[config.mk]
export PLATFORM = ihp-sg13g2
export DESIGN_NAME = decoder_3x8
export DESIGN_NICKNAME = d
export VERILOG_FILES = /design/src/rtl/decoder_3x8.sv
export SDC_FILE = /design/constraint.sdc
export NUM_CORES = 1
export LEC_CHECK = 0
export ABC_AREA = 1
export BUFFER_PORTS_ARGS = -buffer_cell sg13g2_buf_2
export CAP_MARGIN = 20
export CORE_AREA = 20 20 83 86
export CTS_CLUSTER_SIZE = 4
export DETAILED_ROUTE_END_ITERATION = 8
export DIE_AREA = 0 0 103 106
export PLACE_DENSITY = 0.41
export SLEW_MARGIN = 10
export SYNTH_ARGS = -nofsm -noshare
export SYNTH_HDL_FRONTEND = slang
export SYNTH_SLANG_ARGS = --single-unit
[constraint.sdc]
create_clock -name clk -period 0.8 [get_ports clk]
set_clock_uncertainty 0.15 [all_clocks]
set_input_delay 0 -clock clk [delete_from_list [all_inputs] [get_ports clk]]
set_output_delay 0 -clock clk [all_outputs]
set_load 0.05 [all_outputs]
[src/rtl/decoder_3x8.sv]
// decoder_3x8: registered 3-to-8 one-hot decoder with selectable output polarity.
// A sampled code appears on out one clock later with valid set; when disabled
// or in reset, out rests at the inactive pattern and valid is low.
module decoder_3x8 #(
    parameter bit ACTIVE_LOW = 1'b0
) (
    input  logic       clk,
    input  logic       rst,
    input  logic       en,
    input  logic [2:0] in,
    output logic [7:0] out,
    output logic       valid
);

    // Level driven on every line when nothing is selected.
    localparam logic [7:0] INACTIVE = ACTIVE_LOW ? 8'hFF : 8'h00;

    logic [7:0] onehot_next;
    logic [7:0] out_next;
    logic [7:0] out_reg;
    logic       valid_reg;

    // One comparator per output line: line gi is selected when the code equals gi.
    generate
        for (genvar gi = 0; gi < 8; gi++) begin : g_line
            assign onehot_next[gi] = (in == 3'(gi));
        end
    endgenerate

    // Apply output polarity to the active-high one-hot vector.
    assign out_next = ACTIVE_LOW ? ~onehot_next : onehot_next;

    // Output register: reset wins over enable, disabled cycles park at the inactive pattern.
    always_ff @(posedge clk) begin
        if (rst) begin
            out_reg   <= INACTIVE;
            valid_reg <= 1'b0;
        end else if (en) begin
            out_reg   <= out_next;
            valid_reg <= 1'b1;
        end else begin
            out_reg   <= INACTIVE;
            valid_reg <= 1'b0;
        end
    end

    assign out   = out_reg;
    assign valid = valid_reg;

endmodule

==> results of run 1 <==
[repair_timing]
action                                  CTS  global route
endpoints found under the hold margin     9             7
resized for setup                         0             4
endpoints found under the setup margin    0             6
[logic make-up (layout without fill, tap and decap cells)]
logic type / Yosys count / after routing / synth area share [%]
other: 1 / 9 / 1.20
buffers and inverters: 5 / 27 / 5.39
DFF: 9 / 9 / 72.8
and+or+nand+nor: 15 / 15 / 20.7
[per-stage QoR]
step | util (%) | setup WS (ns) | hold WS, ns | total power [mW]
detailed placement | 21.0 | 0.178 | -0.00738 | 0.683
global route | 23.9 | -0.00399 | -0.0786 | 0.888
finish | 23.9 | 0.0120 | -0.0910 | 0.856
floorplan | - | 0.337 | -0.0913 | 0.661
CTS | 24.4 | 0.0115 | -0.0882 | 0.869
global placement | 21.0 | 0.182 | -0.00936 | 0.683
[layout make-up]
class,instances,area [um^2]
Fill cell,275,2870
Sequential cell,9,441
Timing Repair Buffer,18,192
Multi-Input combinational cell,15,140
Tie cell,9,65.3
Inverter,5,32.7
Clock buffer,3,27.2
Clock inverter,1,5.44
[how the worst max path moves through the flow]
stage                from  slack (ns)  endpoint
finish              in[1]        0.01    out[1]
global route        in[1]      -0.004    out[1]
CTS                 in[1]        0.01    out[6]
detailed placement    rst        0.18    out[6]
global placement      rst        0.18    out[6]
floorplan             rst        0.34    out[7]
[cell usage after synthesis]
library cell,number,share of area (%)
nor3_1,1,1.5
inv_1,4,3.6
nand3_1,2,3.0
nor2b_1,6,9.0
inv_4,1,1.8
nand2_1,2,2.4
dfrbpq_1,9,73
tiehi,1,1.2
nor2_1,4,4.8
[cell usage in the layout, fill, tap and decap left out]
| cell type | synthesis | layout |
|---|---|---|
| buf_2 | 0 | 17 |
| dfrbpq_1 | 9 | 9 |
| tiehi | 1 | 9 |
| inv_1 | 4 | 5 |
| nor2b_1 | 6 | 4 |
| dlygate4sd3_1 | 0 | 4 |
| nand2_1 | 2 | 2 |
| nand3_1 | 2 | 2 |
| nor2_2 | 0 | 2 |
| nor2_1 | 4 | 2 |
| nor2b_2 | 0 | 2 |
| inv_4 | 1 | 1 |
| nor3_1 | 1 | 1 |
[routing by layer]
layer   GRT usage (%)  vias up  wire (um)
Metal2           4.64       97        638
Metal3           2.30        0        504
Metal1              -      146          -
Metal4              0        0          0
Metal5              0        -          0
[power groups by stage]
stage	clock, mW	combinational [mW]	sequential, mW
detailed placement	0	0.0567	0.626
CTS	0.182	0.0710	0.616
floorplan	0	0.0200	0.641
finish	0.169	0.0698	0.617
global route	0.197	0.0754	0.615
global placement	0	0.0568	0.626
==> results.py, run 1 <==
metrics = {
    "outcome": {
        "outcome": "finished, violations left",
        "violations": "negative hold slack",
    },
    "drt": {
        "num_vias": 243,
        "via_per_inst": 4.05,
        "drc_errors": 0,
        "drt_wl_total_mm": 1.14,
        "wl_per_cell_um": 19.0,
        "firstDrtPassIters": 3,
        "drtAntennaViolNets": 0,
        "drtIter0Drc": 13,
    },
    "sta": {
        "period_share_pct": 98.5,
        "tightest_slew_ns": 0.168,
        "max_freq_ghz": 1.27,
        "grt_setup_unrepaired": "true",
        "maxSlewViolCount": 0,
        "maxSlewHeadroom_pct": 93.3,
        "setup_viol": 0,
        "hold_ws_ns": -0.0910,
        "setup_tns_ns": 0,
        "hold_viol_final": 7,
        "drv_fanout": 0,
        "fin_crit_ns": 0.788,
    },
    "logic_synthesis": {
        "syn_inst": 30,
        "syn_area_per_cell_um2": 20.2,
        "ys_types": 9,
        "yosysWarnings": 1,
        "syn_area_um2": 606,
        "synth-seq-area-share_pct": 72.8,
        "ys_ff_latch": 9,
    },
    "power": {
        "p_switching_mw": 0.130,
        "peakVddDrop_uv": 2470,
        "p_clk_share_pct": 19.8,
        "p_per_area_mw_per_mm2": 947,
        "combinationalPowerShare_pct": 8.2,
        "swShare_pct": 15.2,
        "p_int_mw": 0.725,
        "power.leakage_nw": 181,
        "p_seq_share_pct": 72.1,
    },
    "clock_network": {
        "clock_path_buffers": 2,
        "cts_setup_buffers": 0,
        "clkTransAtPathRegs_ns": 0.05,
        "postCtsHoldBufs": 6,
        "root_buffer": "buf_2",
        "cts.sinks": 9,
        "cts_made_buffers": 3,
        "htreeDepth": 1,
        "cts_tree": "done",
    },
    "critical_path": {
        "cp-start-kind": "primary input",
        "endpoint_kind": "register",
        "critical_path_class": "primary input to register",
        "critPathMaxStageDelay_ns": 0.41,
        "crit_required_ns": 0.68,
        "cp_max_fo": 3,
        "crit_family": "buffers and inverters",
        "cp_num_buf_inv": 2,
        "crit_chain": "buf_2, dlygate4sd3_1, nor2_1, nor2b_1",
        "cp.arrival_ns": 0.67,
        "crit_path_top_delay_cell": "dlygate4sd3_1",
        "crit_cells": 4,
    },
    "grt": {
        "grt_pass1_vias": 269,
        "overflow": 0,
        "grt_max_degree": 6,
        "antenna_found_initial": 0,
        "grt_usage_pct": 1.65,
        "grt_pass1_wl_mm": 1.68,
    },
    "placed_design": {
        "port_buffers": 14,
        "dp.cells": 52,
        "gp_congestion": 0.489,
        "placed_cell_area_um2": 791,
        "hpwl_um": 907,
    },
    "final_layout": {
        "area_growth_pct": 49.1,
        "fin_area_um2": 904,
        "final_cells": 60,
        "final_nets": 67,
        "drive_gt1_share_pct": 36.7,
        "largest_reg_flops": 8,
        "n_antenna_cell": 0,
    },
    "die": {
        "tap_cells": 0,
        "die-area_mm2": 0.0109,
        "rows": 16,
        "io_pins": 15,
        "initial_core_util_pct": 16.1,
        "core-area_mm2": 0.00377,
        "die_h_um": 106,
        "die_x_um": 103,
    },
    "worst_hold_path": {
        "min_from": "in[0]",
        "hold_class": "primary input to register",
        "hold_path_end": "out[2]",
        "hold-path-cell-count": 3,
    },
    "run": {
        "drv_cap": 0,
    },
}
Note: power is estimated with default switching activity, not from simulation.
==> run 2: changes to the inputs <==
Settings changed: SETUP_SLACK_MARGIN from default to 0.15.
==> run 2 against run 1 <==
The run still ends with negative hold slack unresolved. Clock power barely moved. Die area did not move. Worst setup slack improved by 0.17 ns. Fmax rose by 27%. Core utilization fell by 0.48 points. Largest power group unchanged. Routed wire length fell by 7.7%. Critical path type is now register to output port.
==> results.py, run 2 (synthesis gave the netlist of run 1 again) <==
metrics = {
    "final_layout": {
        "finish.utilization_pct": 23.5,
        "drive_gt1_share_pct": 32.1,
        "n_antenna_cell": 0,
        "fillers": 266,
        "final_nets": 63,
        "final_cell_mix": "buf_2, dfrbpq_1, tiehi, nor2b_1, buf_4",
        "area_growth_pct": 46.1,
        "largest_reg_flops": 8,
        "fin_area_um2": 885,
    },
    "power": {
        "p_seq_share_pct": 72.9,
        "finalPower_mw": 0.847,
        "power.leakage_nw": 185,
        "p_int_mw": 0.719,
        "p_switching_mw": 0.128,
        "peakVddDrop_uv": 1660,
        "swShare_pct": 15.1,
        "p_per_area_mw_per_mm2": 957,
        "p_clk_share_pct": 20.0,
        "combinationalPowerShare_pct": 7.2,
    },
    "sta": {
        "period_share_pct": 77.3,
        "setup_viol": 0,
        "max_freq_ghz": 1.62,
        "hold_viol_final": 9,
        "grt_setup_unrepaired": "true",
        "hold_ws_ns": -0.173,
        "fin_crit_ns": 0.618,
        "maxSlewViolCount": 0,
        "setup_tns_ns": 0,
        "tightest_slew_ns": 0.143,
        "maxSlewHeadroom_pct": 94.3,
        "drv_fanout": 0,
    },
    "drt": {
        "metal4_wirelength_um": 0,
        "drtIter0Drc": 25,
        "wl_per_cell_um": 18.8,
        "drt_wl_total_mm": 1.05,
        "num_vias": 228,
        "firstDrtPassIters": 2,
        "drtAntennaViolNets": 0,
        "wl_metal2_um": 557,
        "wl_metal3_um": 497,
        "drc_errors": 0,
        "via_per_inst": 4.07,
    },
    "die": {
        "rows": 16,
        "die-area_mm2": 0.0109,
        "tap_cells": 0,
        "initial_core_util_pct": 16.1,
        "io_pins": 15,
        "core-area_mm2": 0.00377,
        "die_h_um": 106,
        "die_x_um": 103,
    },
    "run": {
        "drv_cap": 0,
    },
    "grt": {
        "grt_pass1_wl_mm": 1.61,
        "overflow": 0,
        "grt_pass1_vias": 256,
        "antenna_found_initial": 0,
        "grt_max_degree": 6,
        "grt_usage_pct": 1.58,
    },
    "critical_path": {
        "crit_family": "flip-flops",
        "critical_path_class": "register to output port",
        "critPathMaxStageDelay_ns": 0.18,
        "crit_end": "out[4]",
        "crit_cells": 1,
        "cp_num_buf_inv": 1,
        "crit_path_top_delay_cell": "dfrbpq_1",
        "cp-start-kind": "register",
        "crit_start": "out[4]",
        "crit_required_ns": 0.65,
        "crit_chain": "buf_2",
        "cp.arrival_ns": 0.47,
        "endpoint_kind": "output port",
        "cp_max_fo": 1,
    },
    "clock_network": {
        "clkTransAtPathRegs_ns": 0.05,
        "htreeDepth": 1,
        "cts.sinks": 9,
        "root_buffer": "buf_2",
        "clock_path_buffers": 2,
        "cts_tree": "done",
        "cts_made_buffers": 3,
    },
    "placed_design": {
        "gp_congestion": 0.489,
        "port_buffers": 14,
        "placed_cell_area_um2": 791,
        "hpwl_um": 907,
    },
    "worst_hold_path": {
        "hold_class": "primary input to register",
    },
    "outcome": {
        "outcome": "finished, violations left",
        "violations": "negative hold slack",
    },
}
==> run 2: cell count changes in the layout (fill, tap and decap cells not counted) <==
cell           before  now
buf_2              17    9
buf_4               0    6
dlygate4sd3_1       4    0
buf_8               0    2
nor2_1              2    4
nor2_2              2    0
nor2b_1             4    6
nor2b_2             2    0
==> run 2: layer usage <==
metal / global-route usage (%) / part of all wire (%)
Metal5: 0 / 0
Metal4: 0 / 0
Metal3: 2.24 / 47
Metal2: 4.41 / 53
==> run 2: power groups by stage <==
stage | Sequential (mW) | Clock, mW | Combinational [mW]
after floorplan | 0.641 | 0 | 0.0200
final | 0.617 | 0.169 | 0.0607
after global routing | 0.616 | 0.197 | 0.0667
after detailed placement | 0.626 | 0 | 0.0567
after CTS | 0.616 | 0.182 | 0.0567
after global placement | 0.626 | 0 | 0.0568
==> run 2: worst min-delay path by stage <==
stage / slack (ns) / cells past startpoint / end / startpoint
after CTS: -0.18 / 2 / out[3] / in[2]
final: -0.17 / 2 / out[3] / in[2]
after global routing: -0.18 / 2 / out[3] / in[2]
after floorplan: -0.09 / 1 / out[3] / in[2]
after global placement: -0.009 / 2 / out[3] / in[2]
after detailed placement: -0.007 / 2 / out[3] / in[2]
==> run 2: per-stage QoR <==
stage,cells,setup slack [ns]
after global placement,52,0.182
after floorplan,38,0.337
final,56,0.182
after detailed placement,52,0.178
after global routing,56,0.148
after CTS,56,0.156
==> run 2: what timing repair did <==
item                                   CTS  global route
setup endpoints to repair                0             8
setup buffers                            0             0
resized for setup                        0            10
endpoints found under the hold margin    9             9
==> run 2: cell type report <==
type	instances	area, um^2	area share, %
repair buffers	14	189	21.3
tie cells	9	65.3	7.38
clock inverters	1	5.44	0.615
multi-input cells	15	125	14.1
clock buffers	3	27.2	3.07
inverters	5	32.7	3.69
flip-flops and latches	9	441	49.8
==> run 3: changes to the inputs <==
Settings changed: ABC_AREA 1 to 0, PLACE_DENSITY 0.41 to 0.4.
==> run 3 against run 2 <==
Non-clock buffer count unchanged. The run still ends with negative hold slack unresolved. Die area unchanged. Clock-buffer cell count unchanged.
==> results.py, run 3 <==
metrics = {
    "outcome": {
        "outcome": "finished, violations left",
        "violations": "negative hold slack",
    },
    "power": {
        "p_switching_mw": 0.130,
        "p_int_mw": 0.715,
        "peakVddDrop_uv": 3030,
        "p_per_area_mw_per_mm2": 985,
        "finalPower_mw": 0.845,
        "combinationalPowerShare_pct": 6.7,
        "power.leakage_nw": 185,
        "p_seq_share_pct": 73.0,
        "swShare_pct": 15.4,
        "p_clk_share_pct": 20.3,
    },
    "logic_synthesis": {
        "synth_area_leaders": "dfrbpq_1, nor3_1, nor2_1",
        "yosys.cell_count.top_type": "dfrbpq_1",
        "synth_commonest_cells": "dfrbpq_1, nor2_1, nor3_1",
        "ys_ff_latch": 9,
        "syn_area_per_cell_um2": 24.3,
        "syn_inst": 24,
        "yosysTopAreaCell": "dfrbpq_1",
        "ys_types": 11,
        "yosysWarnings": 1,
        "syn_area_um2": 582,
        "synth_ff_type": "dfrbpq_1",
        "synth-seq-area-share_pct": 75.7,
        "netlist.area_leader.share_pct": 75.7,
    },
    "die": {
        "initial_core_util_pct": 15.4,
        "die_x_um": 103,
        "die-area_mm2": 0.0109,
        "tap_cells": 0,
        "rows": 16,
        "core-area_mm2": 0.00377,
        "io_pins": 15,
        "die_h_um": 106,
    },
    "grt": {
        "grt_pass1_vias": 231,
        "overflow": 0,
        "grt_max_degree": 6,
        "grt_pass1_wl_mm": 1.45,
        "grt_usage_pct": 1.44,
        "antenna_found_initial": 0,
    },
    "run": {
        "drv_cap": 0,
    },
    "sta": {
        "maxSlewHeadroom_pct": 93.6,
        "tightest_slew_ns": 0.160,
        "setup_viol": 0,
        "hold_viol_final": 9,
        "drv_fanout": 0,
        "max_freq_ghz": 1.63,
        "grt_setup_unrepaired": "true",
        "hold_ws_ns": -0.157,
        "maxSlewViolCount": 0,
        "period_share_pct": 76.5,
        "setup_tns_ns": 0,
        "setup_ws_ns": 0.188,
        "fin_crit_ns": 0.612,
    },
    "critical_path": {
        "cp_max_fo": 1,
        "cp-start-kind": "register",
        "crit_path_top_delay_cell": "dfrbpq_1",
        "critical_path_class": "register to output port",
        "cp.arrival_ns": 0.46,
        "cp_num_buf_inv": 1,
        "endpoint_kind": "output port",
        "critPathMaxStageDelay_ns": 0.19,
        "crit_chain": "buf_4",
        "crit_required_ns": 0.65,
        "crit_family": "flip-flops",
    },
    "drt": {
        "firstDrtPassIters": 2,
        "num_vias": 206,
        "wl_per_cell_um": 21.1,
        "drt_wl_total_mm": 1.06,
        "drtIter0Drc": 7,
        "drc_errors": 0,
        "drtAntennaViolNets": 0,
        "via_per_inst": 4.12,
    },
    "final_layout": {
        "final_nets": 57,
        "area_growth_pct": 47.4,
        "finish.utilization_pct": 22.7,
        "final_cells": 50,
        "seq_area_um2": 441,
        "fin_area_um2": 858,
        "n_antenna_cell": 0,
        "final_cell_mix": "dfrbpq_1, tiehi, buf_2, buf_4",
        "fillers": 273,
        "largest_reg_flops": 8,
        "multiInputGateArea_um2": 129,
        "drive_gt1_share_pct": 38.0,
    },
    "clock_network": {
        "root_buffer": "buf_2",
        "clkTransAtPathRegs_ns": 0.05,
        "cts_setup_buffers": 0,
        "cts.sinks": 9,
        "cts_tree": "done",
        "htreeDepth": 1,
        "cts_made_buffers": 3,
        "clock_path_buffers": 2,
    },
    "placed_design": {
        "post-place-ws_ns": 0.170,
        "gp_congestion": 0.517,
        "placed_cell_area_um2": 767,
        "port_buffers": 14,
        "dp.cells": 46,
    },
    "worst_hold_path": {
        "hold_class": "primary input to register",
    },
}
[run 3: routing by layer]
layer,global-route usage (%),wire length [um],share of wire [%],vias up
Metal1,-,-,-,128
Metal2,2.99,483,46,78
Metal3,2.76,574,54,0
Metal4,0,0,0,0
Metal5,0,0,0,-
[run 3: layout make-up]
cell class	count	area share, %
Multi-Input combinational cell	13	15.0
Clock buffer	3	3.17
Timing Repair Buffer	14	21.6
Sequential cell	9	51.4
Clock inverter	1	0.634
Inverter	1	0.634
Tie cell	9	7.61
[run 3: power groups by stage]
stage          registers, mW  clock network, mW  logic [mW]
2_1_floorplan          0.641                  0      0.0151
3_3_place_gp           0.626                  0      0.0523
3_5_place_dp           0.626                  0      0.0524
4_1_cts                0.616              0.183      0.0527
5_1_grt                0.615              0.201      0.0606
6_report               0.617              0.172      0.0563
[run 3: worst paths after layout]
check                 startpoint  endpoint  cells past startpoint
worst min-delay path       in[1]    out[4]                      2
worst max-delay path      out[6]    out[6]                      1
[run 3: what timing repair did]
action / in CTS / in global routing
endpoints found under the setup margin: 1 / 9
hold endpoints to repair: 9 / 9
resized for setup: 1 / 9
[run 3: kinds of logic after synthesis]
kind of cell / Yosys count / share of synthesized area [%]
simple gates: 13 / 22.1
flops: 9 / 75.7
buf+inv: 1 / 0.935
other cells: 1 / 1.25
